===== src/rtl/dbus_access_if.sv =====
// Data-bus request/response bundle between the memory-stage controller
// (master) and the memory system (slave), plus the shared access-size type.

package dbus_access_pkg;
   typedef enum logic [1:0] {
      MSIZE1 = 2'd0,
      MSIZE2 = 2'd1,
      MSIZE4 = 2'd2,
      MSIZE8 = 2'd3
   } msize_t;
endpackage

interface dbus_access_if
   import dbus_access_pkg::*;
#(
   parameter int ADDR_W = 64,
   parameter int DATA_W = 64
);
   logic              dreq_valid;
   logic [ADDR_W-1:0] dreq_addr;
   msize_t            dreq_size;
   logic [7:0]        dreq_strobe;
   logic [DATA_W-1:0] dreq_data;
   logic              dresp_addr_ok;
   logic              dresp_data_ok;
   logic [DATA_W-1:0] dresp_data;

   modport master (
      output dreq_valid, dreq_addr, dreq_size, dreq_strobe, dreq_data,
      input  dresp_addr_ok, dresp_data_ok, dresp_data
   );

   modport slave (
      input  dreq_valid, dreq_addr, dreq_size, dreq_strobe, dreq_data,
      output dresp_addr_ok, dresp_data_ok, dresp_data
   );
endinterface


===== src/rtl/dbus_access.sv =====
// Memory-stage data-bus controller: issues one valid/addr_ok/data_ok
// transaction per load/store, aligns store data and strobes, stalls the
// pipeline until completion and hands the raw bus word to the extractor.

module dbus_access
   import dbus_access_pkg::*;
#(
   parameter int ADDR_W = 64,
   parameter int DATA_W = 64
)(
   input  logic              clk,
   input  logic              reset,
   input  logic              in_valid,
   input  logic              in_is_load,
   input  logic              in_is_store,
   input  logic [ADDR_W-1:0] in_addr,
   input  logic [DATA_W-1:0] in_wdata,
   input  msize_t            in_msize,
   input  logic              in_unsigned,
   output logic              stall,
   dbus_access_if.master     bus,
   output logic              out_valid,
   output logic [DATA_W-1:0] out_raw,
   output logic [2:0]        out_addr_lo,
   output msize_t            out_msize,
   output logic              out_unsigned,
   output logic              out_misaligned
);

   typedef enum logic [1:0] {IDLE, REQ, WAIT, DONE} state_t;

   state_t            state_reg;
   logic              dreq_valid_reg;
   logic              out_valid_reg;
   logic              misaligned_reg;
   logic [DATA_W-1:0] raw_reg;

   logic              mem;
   logic              misaligned;
   logic [2:0]        offset;
   logic [7:0]        strobe_next;

   assign mem    = in_valid & (in_is_load | in_is_store);
   assign offset = in_addr[2:0];

   // Natural-alignment check; a faulting access never reaches the bus.
   always_comb begin
      misaligned = 1'b0;
      case (in_msize)
         MSIZE2:  misaligned = offset[0];
         MSIZE4:  misaligned = |offset[1:0];
         MSIZE8:  misaligned = |offset;
         default: misaligned = 1'b0;
      endcase
   end

   // Byte enables for stores, aligned down to the access size; loads write nothing.
   always_comb begin
      strobe_next = 8'h00;
      if (in_is_store) begin
         case (in_msize)
            MSIZE1:  strobe_next = 8'h01 << offset;
            MSIZE2:  strobe_next = 8'h03 << {offset[2:1], 1'b0};
            MSIZE4:  strobe_next = 8'h0F << {offset[2], 2'b00};
            default: strobe_next = 8'hFF;
         endcase
      end
   end

   // Request fields follow the held EX/MEM inputs, so they stay stable while REQ waits.
   assign bus.dreq_valid  = dreq_valid_reg;
   assign bus.dreq_addr   = in_addr;
   assign bus.dreq_size   = in_msize;
   assign bus.dreq_strobe = strobe_next;
   assign bus.dreq_data   = in_wdata << {offset, 3'b000};

   // The pipeline is released only in DONE; non-memory ops pass straight through.
   assign stall          = mem & (state_reg != DONE);
   assign out_valid      = out_valid_reg;
   assign out_raw        = raw_reg;
   assign out_misaligned = misaligned_reg;
   assign out_addr_lo    = offset;
   assign out_msize      = in_msize;
   assign out_unsigned   = in_unsigned;

   // Transaction FSM with registered bus-valid, done pulse, fault flag and read word.
   always_ff @(posedge clk or posedge reset) begin
      if (reset) begin
         state_reg      <= IDLE;
         dreq_valid_reg <= 1'b0;
         out_valid_reg  <= 1'b0;
         misaligned_reg <= 1'b0;
         raw_reg        <= '0;
      end else begin
         out_valid_reg <= 1'b0;
         case (state_reg)
            IDLE: begin
               if (mem) begin
                  if (misaligned) begin
                     state_reg      <= DONE;
                     out_valid_reg  <= 1'b1;
                     misaligned_reg <= 1'b1;
                     raw_reg        <= '0;
                  end else begin
                     state_reg      <= REQ;
                     dreq_valid_reg <= 1'b1;
                  end
               end
            end
            REQ: begin
               if (bus.dresp_addr_ok) begin
                  dreq_valid_reg <= 1'b0;
                  if (bus.dresp_data_ok) begin
                     state_reg      <= DONE;
                     out_valid_reg  <= 1'b1;
                     misaligned_reg <= 1'b0;
                     raw_reg        <= in_is_load ? bus.dresp_data : '0;
                  end else begin
                     state_reg <= WAIT;
                  end
               end
            end
            WAIT: begin
               if (bus.dresp_data_ok) begin
                  state_reg      <= DONE;
                  out_valid_reg  <= 1'b1;
                  misaligned_reg <= 1'b0;
                  raw_reg        <= in_is_load ? bus.dresp_data : '0;
               end
            end
            default: begin
               state_reg      <= IDLE;
               misaligned_reg <= 1'b0;
            end
         endcase
      end
   end

endmodule


===== src/flat_wrapper.sv =====
// flat-port wrapper written by rule: the top's interface ports become plain ports
module dbus_access_flat import dbus_access_pkg::*;
#(
   parameter int ADDR_W = 64,
   parameter int DATA_W = 64
)
  (clk, reset, in_valid, in_is_load, in_is_store, in_addr, in_wdata, in_msize, in_unsigned, stall, out_valid, out_raw, out_addr_lo, out_msize, out_unsigned, out_misaligned, bus_dreq_valid, bus_dreq_addr, bus_dreq_size, bus_dreq_strobe, bus_dreq_data, bus_dresp_addr_ok, bus_dresp_data_ok, bus_dresp_data);
  dbus_access_if #(.ADDR_W(ADDR_W), .DATA_W(DATA_W)) bus_i ();
  input  logic clk;
  input  logic reset;
  input  logic in_valid;
  input  logic in_is_load;
  input  logic in_is_store;
  input  logic [ADDR_W-1:0] in_addr;
  input  logic [DATA_W-1:0] in_wdata;
  input  msize_t in_msize;
  input  logic in_unsigned;
  output logic stall;
  output logic out_valid;
  output logic [DATA_W-1:0] out_raw;
  output logic [2:0] out_addr_lo;
  output msize_t out_msize;
  output logic out_unsigned;
  output logic out_misaligned;
  output wire logic [$bits(bus_i.dreq_valid)-1:0] bus_dreq_valid;
  output wire logic [$bits(bus_i.dreq_addr)-1:0] bus_dreq_addr;
  output wire logic [$bits(bus_i.dreq_size)-1:0] bus_dreq_size;
  output wire logic [$bits(bus_i.dreq_strobe)-1:0] bus_dreq_strobe;
  output wire logic [$bits(bus_i.dreq_data)-1:0] bus_dreq_data;
  input wire logic [$bits(bus_i.dresp_addr_ok)-1:0] bus_dresp_addr_ok;
  input wire logic [$bits(bus_i.dresp_data_ok)-1:0] bus_dresp_data_ok;
  input wire logic [$bits(bus_i.dresp_data)-1:0] bus_dresp_data;
  assign bus_dreq_valid = bus_i.dreq_valid;
  assign bus_dreq_addr = bus_i.dreq_addr;
  assign bus_dreq_size = bus_i.dreq_size;
  assign bus_dreq_strobe = bus_i.dreq_strobe;
  assign bus_dreq_data = bus_i.dreq_data;
  assign bus_i.dresp_addr_ok = bus_dresp_addr_ok;
  assign bus_i.dresp_data_ok = bus_dresp_data_ok;
  assign bus_i.dresp_data = bus_dresp_data;
  dbus_access #(.ADDR_W(ADDR_W), .DATA_W(DATA_W)) u_core (.clk(clk), .reset(reset), .in_valid(in_valid), .in_is_load(in_is_load), .in_is_store(in_is_store), .in_addr(in_addr), .in_wdata(in_wdata), .in_msize(in_msize), .in_unsigned(in_unsigned), .stall(stall), .bus(bus_i), .out_valid(out_valid), .out_raw(out_raw), .out_addr_lo(out_addr_lo), .out_msize(out_msize), .out_unsigned(out_unsigned), .out_misaligned(out_misaligned));
endmodule

===== config.mk =====
export PLATFORM = asap7
export DESIGN_NAME = dbus_access_flat
export DESIGN_NICKNAME = d
export VERILOG_FILES = /design/src/rtl/dbus_access_if.sv /design/src/rtl/dbus_access.sv /design/src/flat_wrapper.sv
export SDC_FILE = /design/constraint.sdc
export NUM_CORES = 1
export LEC_CHECK = 0
export ABC_AREA = 1
export ABC_CLOCK_PERIOD_IN_PS = 400
export BUFFER_PORTS_ARGS = -buffer_cell BUFx2_ASAP7_75t_R
export CAP_MARGIN = 20
export CORE_ASPECT_RATIO = 2
export CORE_MARGIN = 1
export CORE_UTILIZATION = 52
export CORNER = TC
export CTS_BUF_LIST = BUFx16f_ASAP7_75t_R
export CTS_CLUSTER_DIAMETER = 50
export DETAILED_ROUTE_END_ITERATION = 8
export PLACE_DENSITY = 0.92
export SLEW_MARGIN = 20
export SYNTH_ARGS = -nofsm -noshare
export SYNTH_HDL_FRONTEND = slang
export SYNTH_SLANG_ARGS = --single-unit
export TNS_END_PERCENT = 20

===== constraint.sdc =====
# times in ps, capacitances in fF
create_clock -name clk -period 400 [get_ports clk]
set_clock_uncertainty 5 [all_clocks]
set_input_delay 0 -clock clk [delete_from_list [all_inputs] [get_ports clk]]
set_output_delay 0 -clock clk [all_outputs]
set_load 2 [all_outputs]

# ---- Word level (Yosys, flattened, before mapping)
# Index checks and enable logic that the tools add are counted.
dict set report classes {
  mul 0
  n_eq_ne 11
  mux 29
  addsub 0
  n_bitwise 3
  shift 4
  reduce_logical 10
  n_div 0
  order_cmp 0
}
# operator n
set ops {}
lappend ops {{$mux W64} 5}
lappend ops {{$pmux W64 S3} 1}
lappend ops {{$shl A64 B6 Y64} 1}
lappend ops {{$pmux W8 S3} 1}
lappend ops {{$mux W1} 12}
lappend ops {{$pmux W1 S3} 3}
lappend ops {{$mux W2} 4}
lappend ops {{$mux W8} 1}
lappend ops {{$ne A2 B2 Y1 const B} 4}
lappend ops {{$reduce_and A4 Y1} 2}
lappend ops {{$shl A1 B3 Y8 const A} 1}
lappend ops {{$shl A2 B3 Y8 const A} 1}
lappend ops {{$shl A4 B3 Y8 const A} 1}
lappend ops {{$eq A2 B2 Y1 const B} 3}
lappend ops {{$pmux W2 S3} 1}
lappend ops {{$reduce_and A3 Y1} 2}
lappend ops {{$eq A2 B1 Y1 const B} 2}
lappend ops {{$logic_not A2 Y1} 2}
lappend ops {{$ne A2 B1 Y1 const B} 2}
lappend ops {{$reduce_bool A3 Y1} 1}
lappend ops {{$reduce_or A3 Y1} 1}
lappend ops {{$and A1 B1 Y1} 2}
lappend ops {{$pmux W1 S2} 1}
lappend ops {{$reduce_bool A2 Y1} 1}
lappend ops {{other kinds (2)} 2}
dict set report totals {
  latch_bits 0
  n_memories 0
  out_inout_bits 212
  wordCells 62
  mem_bits_rw 0
  rom_bits 0
  reg_bits 69
}

# ---- Logic depth before layout (Yosys ltp)
# Gate-level depths: netlist (run 1).
dict set report logic_depth {
  ltp_word 5
  ltp_mapped 10
  mapped_depth_nobuf 7
}

# ---- Least setup slack after synthesis (run 1)
# No wires, ideal clock.
dict set report synth_timing {
  kind {register to register}
  startpoint {register u_core.state_reg[1]}
  endpoint {register u_core.raw_reg[30] (netlist: u_core.out_raw[30])}
  slack_ps 117.6
  setup_time_ps 19.2
  arrival_ps 258.2
  n_path_buf 2
  path_stages_with_launch 10
  path_cell_list {DFFASRHQNx1 > XOR2x2 > NAND2x1 > INVx1 > NOR2x2 > NAND3x2 > BUFx12f > BUFx12f > NOR2x2 > NOR2x2}
}
dict set report synth_via {
  elab_chain_len 3
}
# element line_no
set synth_rtl {}
lappend synth_rtl {{start, declared} dbus_access.sv:32} ;# state_t state_reg;
lappend synth_rtl {{start signal, assigned} dbus_access.sv:89} ;# state_reg <= IDLE;
lappend synth_rtl {{start signal, assigned} dbus_access.sv:100} ;# state_reg <= DONE;
lappend synth_rtl {{start signal, assigned} dbus_access.sv:105} ;# state_reg <= REQ;
lappend synth_rtl {{$eq A2 B1 Y1 (tied with other cells)} dbus_access.sv:96} ;# case (state_reg)
lappend synth_rtl {{$ne A2 B2 Y1 (no source line) (tied with other cells)} n/a}
lappend synth_rtl {{$reduce_and A4 Y1 (no source line)} n/a}
lappend synth_rtl {{end signal, assigned} dbus_access.sv:117} ;# raw_reg <= in_is_load ? bus.dresp_data : '0;
lappend synth_rtl {{end signal, assigned} dbus_access.sv:128} ;# raw_reg <= in_is_load ? bus.dresp_data : '0;
lappend synth_rtl {{end, declared} dbus_access.sv:36} ;# logic [DATA_W-1:0] raw_reg;
# Several ways; a longest one is shown, not always the timed one.
# A chain may end at the register's enable or synchronous reset.

# ---- Final worst setup path (run 1)
dict set report layout_timing {
  startpoint {register u_core.state_reg[1]}
  endpoint {register u_core.raw_reg[28] (netlist: u_core.out_raw[28])}
}
# The elaborated chain is that of the path after synthesis.

==> results of run 1 <==
==> metal layers <==
| layer | routed length [um] | vias up | global-route usage [%] |
|---|---|---|---|
| M4 | 454 | 271 | 6.37 |
| M6 | 0 | 0 | 0 |
| M5 | 265 | 0 | 7.77 |
| M3 | 1640 | 988 | 31.7 |
| M7 | 0 | - | 0 |
| M2 | 781 | 4719 | 25.1 |
| M1 | - | 3366 | - |
==> Yosys cell counts (2+ instances only) <==
cell / instances
BUFx2: 124
NOR2x2: 100
INVx1: 93
AND3x1: 91
AOI21x1: 82
AND2x2: 72
DFFASRHQNx1: 69
AO21x1: 68
NOR2x1: 35
NAND2x1: 23
AO221x1: 16
OAI21x1: 13
AO22x1: 8
AOI22x1: 8
OA22x2: 8
OR3x1: 7
BUFx12f: 6
BUFx4f: 5
OA21x2: 5
BUFx3: 3
NAND3x1: 2
==> timing repair <==
item	4_1_cts	5_1_grt
endpoints found under the hold margin	196	1
resized for setup	0	0
hold buffers	133	1
==> power by group <==
group / internal (W) / switching, W
Combinational: 0.000559 / 0.000991
Sequential: 0.000382 / 0.0000403
Clock: 0.000158 / 0.0000913
Total: 0.00110 / 0.00112
==> worst paths after layout <==
check / startpoint / to / slack [ps]
worst max-delay path: u_core.state_reg[1] / u_core.out_raw[28] / 57
min in group clk: bus_dresp_data[27] / u_core.out_raw[27] / 4
worst min-delay path: reset / u_core.out_raw[13] / 0.007
worst min register to register: u_core.out_misaligned / u_core.out_misaligned / 51
worst max register to register: u_core.state_reg[1] / u_core.out_raw[28] / 57
max in group asynchronous: reset / u_core.out_raw[63] / 349
==> metrics by stage <==
step,instances,power [W]
3_3_place_gp,1226,0.00188
4_1_cts,1374,0.00219
6_report,1375,0.00222
3_5_place_dp,1226,0.00190
2_1_floorplan,915,0.00176
5_1_grt,1375,0.00229
==> worst reg2reg max path: cells and delay by family, from the launching register on <==
kind / cells / stage delay [ps]
simple gates: 7 / 174
buf+inv: 1 / 67
flops: 1 / 78
==> final cells by class <==
cell class / count / area [um2]
Clock buffer: 9 / 2.89
Clock inverter: 6 / 0.408
Fill cell: 792 / 57.5
Inverter: 94 / 4.16
Multi-Input combinational cell: 544 / 59.0
Sequential cell: 69 / 26.2
Tap cell: 144 / 4.20
Tie cell: 69 / 3.02
Timing Repair Buffer: 440 / 32.7
==> cells by family (layout without fill, tap and decap cells) <==
kind of cell | after synthesis | count (layout)
flip-flops | 69 | 69
AO/OA/AOI/OAI | 209 | 209
AND/OR/NAND/NOR | 334 | 334
other | 1 | 69
XOR/XNOR | 1 | 1
buffers and inverters | 233 | 549
==> metrics.txt, run 1 <==
result of the run completed; Max Fclk between 2000 and 3000 MHz; number of distinct library cell variants in the gate-level netlist after synthesis 30; maximum number of pins on one net before global-route repair 70; Slowest cell on crit path DFFASRHQNx1; per-cell routed wire length approximately 2.3 um; synth top area cells DFFASRHQNx1 26%, NOR2x2 14%, AOI21x1 9.5%, BUFx2 9.0%, AND3x1 7.9%; Remaining Overflow, GRT 0; total clock sinks 69; cell area after synthesis 101 um2; power per cell area 16,800 nW/um2; max FFs per register between 60 and 70; chip height around 22 um; core area approximately 190 um2; worst setup timing slack at the placement stage around 66 ps; Crit. End Element flop; highest ir drop seen on vdd around 8.3 mV; min cycle time layout 343 ps; simple-gate share of the synthesized area 35.2%; Design Area, Final between 100 and 150 um2; Cells after Synth 847; post-synthesis xor/xnor area fraction less than 1%; Global Route Usage Sum 14.6%; critical setup path kind flop to flop; area share of the largest cell type after synthesis 25.9%; data required time of the worst path ~420 ps; most used cell, CP NOR2x2; final core utilization between 60% and 70%; top fanout value on the critical path 18; count of buffering cells on the critical path with inverters included 1; vias in the first global route slightly above 9,000; Hold/Removal Path Class input pin to async pin; Via Count roughly 9,300; number of warnings reported in the yosys synthesis log 1; io pins around 410; TritonCTS clock tree done; Root Buffer Master BUFx16f; final setup slack of the worst path about 57 ps; combinational family with the most area after synthesis simple AND/OR/NAND/NOR gates; data arrival time of the critical path 366 ps; Layout area overhead 31.3%; commonest non-fill, non-tap cell in the layout BUFx2; count of state elements after synthesis a little under 70; fin nets approximately 1,400; WHS 0.00686 ps; post-synthesis compound-gate area fraction approximately 23%; number of hold violations in the final report 0; most area-hungry cell type in the Yosys netlist DFFASRHQNx1; final weighted congestion of routability-driven global placement between 0.6 and 0.7; clock transition time at the flip-flop clock pins of the worst setup and hold paths roughly 11 ps; length in cells of the worst reg-to-reg path 8; final wirelength between 3000 and 4000 um; setup repair after global routing missed its margin false; pins over their slew limit 0; clock latency of the later-clocked register in the worst-skew pair 47 ps; # diodes 0; Via-to-Cell Ratio slightly below 7; Avg Inst Size Synth roughly 0.12 um2; cell chain of the critical path AND2x4 -> NAND2x2 -> NAND2x1 -> NOR2x2 -> NAND3x2 -> BUFx3 -> NOR2x2 -> NOR2x2; first-pass GRT wire length roughly 4800 um; actual transition at the worst max-transition pin 193 ps; top library cells by usage in the layout, fill and taps aside 423 x BUFx2, 100 x NOR2x2, 91 x INVx1, 91 x AND3x1, 82 x AOI21x1; Port Buf Inserts slightly below 300; Primary FF master, synth DFFASRHQNx1; sequential-to-total area share from yosys stat between 20 and 30%; Area after DPL between 100 and 150 um2; area share of fa/ha/maj cells after synthesis 0%; Maximum Capacitance Violations 0; proportion of synthesized flip-flops having asynchronous set or reset between 90% and 100%; setup repair bufs after CTS 0; Setup crit start kind flop; TritonCTS Buffers 9; total setup violations reported at the end of the flow 0; Max transition margin approximately 40%; Largest stage delay, worst path roughly 78 ps; DRC violation count after routing 0; Antenna Nets Post-Route 0; Crit path max-delay family simple AND/OR/NAND/NOR gates; overall die area ~260 um2; violation count after the first detailed-routing iteration approximately 200; Core Rows 72; Leak 96.3 nW; sum of net half-perimeters after detailed placement between 2000 and 2500 um; htree depth 3; fraction of final layout cells sized beyond drive strength 1 52.7%; critical path depth 8; final period utilization approximately 86%; Initial DRT Pass Iterations 4; initial core utilization between 50% and 60%; Final TNS setup 0 ps; maximum clock path buffer count 2; Die X-Extent 11.9 um
Note: power is estimated with default switching activity, not from simulation.
==> run 2, diff against run 1 <==
Settings changed: RECOVER_POWER from default to 50.
==> metrics.txt, run 2 (synthesis results as in run 1) <==
max FFs per register 64; pins over their slew limit 0; overall die area ~260 um2; Port Buf Inserts a little under 300; maximum clock path buffer count 2; total clock sinks 69; TritonCTS clock tree done; chip height around 22 um; fin nets 1,429; Max Fclk between 2000 and 3000 MHz; Core Rows 72; Layout area overhead 31.1%; Crit path max-delay family simple AND/OR/NAND/NOR gates; htree depth 3; final weighted congestion of routability-driven global placement 0.625; setup repair after global routing missed its margin false; number of hold violations in the final report 0; actual transition at the worst max-transition pin between 300 and 400 ps; final wirelength approximately 3100 um; Root Buffer Master BUFx16f; min cycle time layout about 340 ps; Design Area, Final ~130 um2; Area after DPL between 100 and 150 um2; commonest non-fill, non-tap cell in the layout BUFx2; top library cells by usage in the layout, fill and taps aside 427 x BUFx2, 100 x NOR2x2, 92 x INVx1; violation count after the first detailed-routing iteration between 150 and 200; Final TNS setup 0 ps; sum of M4 wire segment lengths after detailed routing about 450 um; Largest stage delay, worst path 78 ps; maximum number of pins on one net before global-route repair 70; result of the run completed; Remaining Overflow, GRT 0; count of buffering cells on the critical path with inverters included 1; initial core utilization between 50% and 60%; vias in the first global route between 9,000 and 10,000; Antenna Nets Post-Route 0; io pins ~410; data required time of the worst path 423 ps; Setup crit start kind flop; highest ir drop seen on vdd 8.25 mV; TritonCTS Buffers 9; DRC violation count after routing 0; critical setup path kind flop to flop; sum of net half-perimeters after detailed placement around 2100 um; fraction of final layout cells sized beyond drive strength 1 approximately 53%; most used cell, CP NOR2x2; Crit. End Element flop; cell chain of the critical path AND2x4 -> NAND2x2 -> NAND2x1 -> NOR2x2 -> NAND3x2 -> BUFx3 -> NOR2x2 -> NOR2x2; Maximum Capacitance Violations 0; Global Route Usage Sum between 10% and 20%; total setup violations reported at the end of the flow 0; per-cell routed wire length 2.28 um; Slowest cell on crit path DFFASRHQNx1; data arrival time of the critical path ~370 ps; power per cell area around 17,000 nW/um2; first-pass GRT wire length 4800 um; Initial DRT Pass Iterations 4; setup repair bufs after CTS 0; M3 wire len 1640 um; Via Count between 9,000 and 10,000; clock latency of the later-clocked register in the worst-skew pair around 47 ps; core area 190 um2; Hold/Removal Path Class input pin to flop; Leak between 90 and 100 nW; Die X-Extent between 10 and 15 um; Max transition margin 3.61%; # diodes 0; Via-to-Cell Ratio slightly below 7; top fanout value on the critical path 18; setup slack of the most critical reg-to-reg path around 57 ps; M2 wire length 781 um; clock transition time at the flip-flop clock pins of the worst setup and hold paths around 10 ps; final period utilization a little under nine tenths
==> run 2: cell types whose count changed in the layout (fill, tap and decap cells not counted) <==
cell and change:
BUFx2 +4, BUFx3 -3, BUFx6f -1, INVx1 +1, INVx2 -1
==> run 2: worst paths after layout <==
path,start,end,depth (start not counted)
max,u_core.state_reg[1],u_core.out_raw[28],8
min,bus_dresp_data[27],u_core.out_raw[27],5
max reg2reg,u_core.state_reg[1],u_core.out_raw[28],8
min reg2reg,u_core.out_misaligned,u_core.out_misaligned,1
max in group asynchronous,reset,u_core.out_raw[63],4
min in group asynchronous,reset,u_core.out_raw[13],4
==> run 2: tightest hold or removal path: stages <==
cell,delay [ps]
BUFx2,15
BUFx2,17
AND3x1,19
NOR2x2,11
NOR2x2,8
==> run 2: metal layers <==
metal,vias to the layer above,global-route usage [%],part of all wire [%]
M6,0,0,0
M4,272,6.37,14
M3,975,31.7,52
M2,4728,25.1,25
M5,0,7.77,8.4
M1,3366,-,-
M7,-,0,0
==> run 2: what timing repair did <==
| action | 4_1_cts | 5_1_grt |
|---|---|---|
| gates resized for setup | 0 | 0 |
| hold endpoints to repair | 196 | 1 |
| hold buffers | 133 | 1 |
==> run 2: layout make-up <==
class                           instances  area [um2]
Multi-Input combinational cell        544        59.0
Fill cell                             797        57.6
Timing Repair Buffer                  440        32.6
Sequential cell                        69        26.2
Tap cell                              144        4.20
Inverter                               94        4.14
Tie cell                               69        3.02
Clock buffer                            9        2.89
Clock inverter                          6       0.408
==> run 2: power by group <==
| group | internal [W] | total, W | switching (W) |
|---|---|---|---|
| clock | 0.000158 | 0.000250 | 0.0000913 |
| combinational | 0.000559 | 0.00155 | 0.000991 |
| sequential | 0.000382 | 0.000423 | 0.0000403 |
| total | 0.00110 | 0.00222 | 0.00112 |
==> run 2: stage by stage <==
step / setup WS [ps] / utilization (%) / power [W] / hold slack [ps] / instances
CTS: 65.4 / 69.7 / 0.00219 / 0.0439 / 1374
global placement: 73.2 / 62.9 / 0.00188 / -4.96 / 1226
global route: 47.4 / 69.7 / 0.00229 / 1.39 / 1375
detailed placement: 66.2 / 62.9 / 0.00190 / -4.96 / 1226
floorplan: 118 / - / 0.00176 / 11.7 / 915
finish: 56.6 / 69.7 / 0.00222 / 3.85 / 1375
==> run 3, diff against run 2 <==
==> constraint.sdc (replaced) <==
# times in ps, capacitances in fF
create_clock -name clk -period 400 [get_ports clk]
set_clock_uncertainty 5 [all_clocks]
set_input_delay 80 -clock clk [delete_from_list [all_inputs] [get_ports clk]]
set_output_delay 80 -clock clk [all_outputs]
set_load 2 [all_outputs]
==> metrics.txt, run 3 (synthesis results as in run 1) <==
Setup crit start kind input pin; # diodes 0; final standard cell count with taps included and fillers excluded 1,250; capture point of the worst reg-to-reg path u_core.out_raw[35]; Via Count 8,536; setup repair after global routing missed its margin false; setup repair bufs after CTS 0; data required time of the worst path around 320 ps; Hold/Removal Path Class flop to flop; initial core utilization between 50% and 60%; clock transition time at the flip-flop clock pins of the worst setup and hold paths 10 ps; Largest stage delay, worst path between 30 and 40 ps; fin nets roughly 1,300; top library cells by usage in the layout, fill and taps aside 290 x BUFx2, 100 x NOR2x2, 92 x INVx1; M2 wire length around 700 um; Core Rows just over 70; result of the run completed; TritonCTS Buffers 9; maximum number of pins on one net before global-route repair 66; final period utilization 94.2%; commonest non-fill, non-tap cell in the layout BUFx2; Remaining Overflow, GRT 0; maximum clock path buffer count 2; total setup violations reported at the end of the flow 0; min cycle time layout approximately 380 ps; htree depth 3; clock latency of the later-clocked register in the worst-skew pair roughly 47 ps; Worst Hold Launch u_core.out_misaligned; first-pass GRT wire length 4140 um; per-cell routed wire length around 2.2 um; Initial DRT Pass Iterations 4; violation count after the first detailed-routing iteration 182; critical setup path kind input pin to output pin; chip height about 22 um; Maximum Capacitance Violations 0; top fanout value on the critical path 26; Port Buf Inserts 289; Max transition margin 30.8%; final wirelength around 2700 um; total clock sinks roughly 70; Gates resized, CTS repair 0; pins over their slew limit 0; length in cells of the worst reg-to-reg path 8; Hold Path End u_core.out_misaligned; core area between 150 and 200 um2; TritonCTS clock tree done; actual transition at the worst max-transition pin 222 ps; final weighted congestion of routability-driven global placement between 0.6 and 0.7; cell chain of the critical path BUFx2 -> BUFx6f -> NAND2x1 -> OAI21x1 -> AND2x2 -> AO21x1 -> AO21x1 -> BUFx2; Final TNS setup 0 ps; Antenna Nets Post-Route 0; vias in the first global route about 8,300; overall die area between 200 and 300 um2; Slowest cell on crit path BUFx6f; Max Fclk ~2700 MHz; power per cell area 17,500 nW/um2; worst reg2reg startpoint u_core.state_reg[1]; sum of M4 wire segment lengths after detailed routing roughly 380 um; Via-to-Cell Ratio approximately 6.8; hold depth 1; hold-fix buffer count after cts 0; Crit. End Element output pin; M3 wire len 1410 um; fraction of final layout cells sized beyond drive strength 1 a little under half; Root Buffer Master BUFx16f; data arrival time of the critical path slightly below 300 ps; dpl cells approximately 1,200; Layout area overhead 22.6%; setup slack of the most critical reg-to-reg path around 57 ps; number of hold violations in the final report 0; DRC violation count after routing 0; Leak 88.6 nW; sum of net half-perimeters after detailed placement around 2100 um; highest ir drop seen on vdd 9.28 mV; Global Route Usage Sum between 10% and 20%; io pins approximately 410; Die X-Extent around 12 um; max FFs per register 64
-- run 3: cell types whose count changed in the layout (fill, tap and decap cells not counted), sizes merged --
cell	previous run	this run
BUF	449	323
INV	100	101
-- run 3: power by group --
group	total [W]	leakage, nW	internal (W)	switching (W)
clock	0.000257	5.17	0.000161	0.0000960
combinational	0.00149	71.3	0.000543	0.000950
sequential	0.000417	12.1	0.000382	0.0000351
total	0.00217	88.6	0.00109	0.00108
-- run 3: routing by layer --
metal	global-route usage [%]	vias to the layer above	share of wire, %
M7	0	-	0
M6	0.815	4	0.45
M5	5.45	44	7.0
M4	5.75	253	14
M3	27.2	728	53
M2	21.6	4392	26
M1	-	3115	-
-- run 3: how the worst max path moves through the flow --
| stage | start | end | cells after the start |
|---|---|---|---|
| floorplan | in_addr[0] | bus_dreq_data[56] | 7 |
| global placement | in_addr[0] | bus_dreq_data[46] | 7 |
| detailed placement | in_addr[0] | bus_dreq_data[53] | 7 |
| CTS | in_addr[0] | bus_dreq_data[46] | 7 |
| global route | in_addr[0] | bus_dreq_data[45] | 7 |
| finish | in_addr[0] | bus_dreq_data[56] | 8 |
-- run 3: layout make-up --
type / count / area [um2]
clock buffer: 9 / 2.89
clock inverter: 7 / 0.525
fill: 877 / 66.2
inverter: 94 / 4.14
multi-input combinational: 544 / 59.0
sequential: 69 / 26.2
tap: 144 / 4.20
tie: 69 / 3.02
timing repair buffer: 314 / 23.9
-- run 3: stage by stage --
step | worst slack [ps] | power (W) | instance area, um2 | hold WS [ps] | utilization (%)
6_report | 23.2 | 0.00217 | 124 | 51.7 | 65.2
5_1_grt | 19.8 | 0.00225 | 124 | 54.2 | 65.2
4_1_cts | 31.5 | 0.00217 | 124 | 51.7 | 65.2
3_5_place_dp | 32.0 | 0.00191 | 121 | 52.1 | 63.4
3_3_place_gp | 33.7 | 0.00189 | 121 | 51.8 | 63.4
2_1_floorplan | 60.1 | 0.00176 | 104 | 49.8 | -
-- run 3: critical path: cells and delay by family --
| kind | cells | cell delay [ps] |
|---|---|---|
| simple gates | 2 | 51 |
| compound gates | 3 | 65 |
| buf+inv | 3 | 84 |
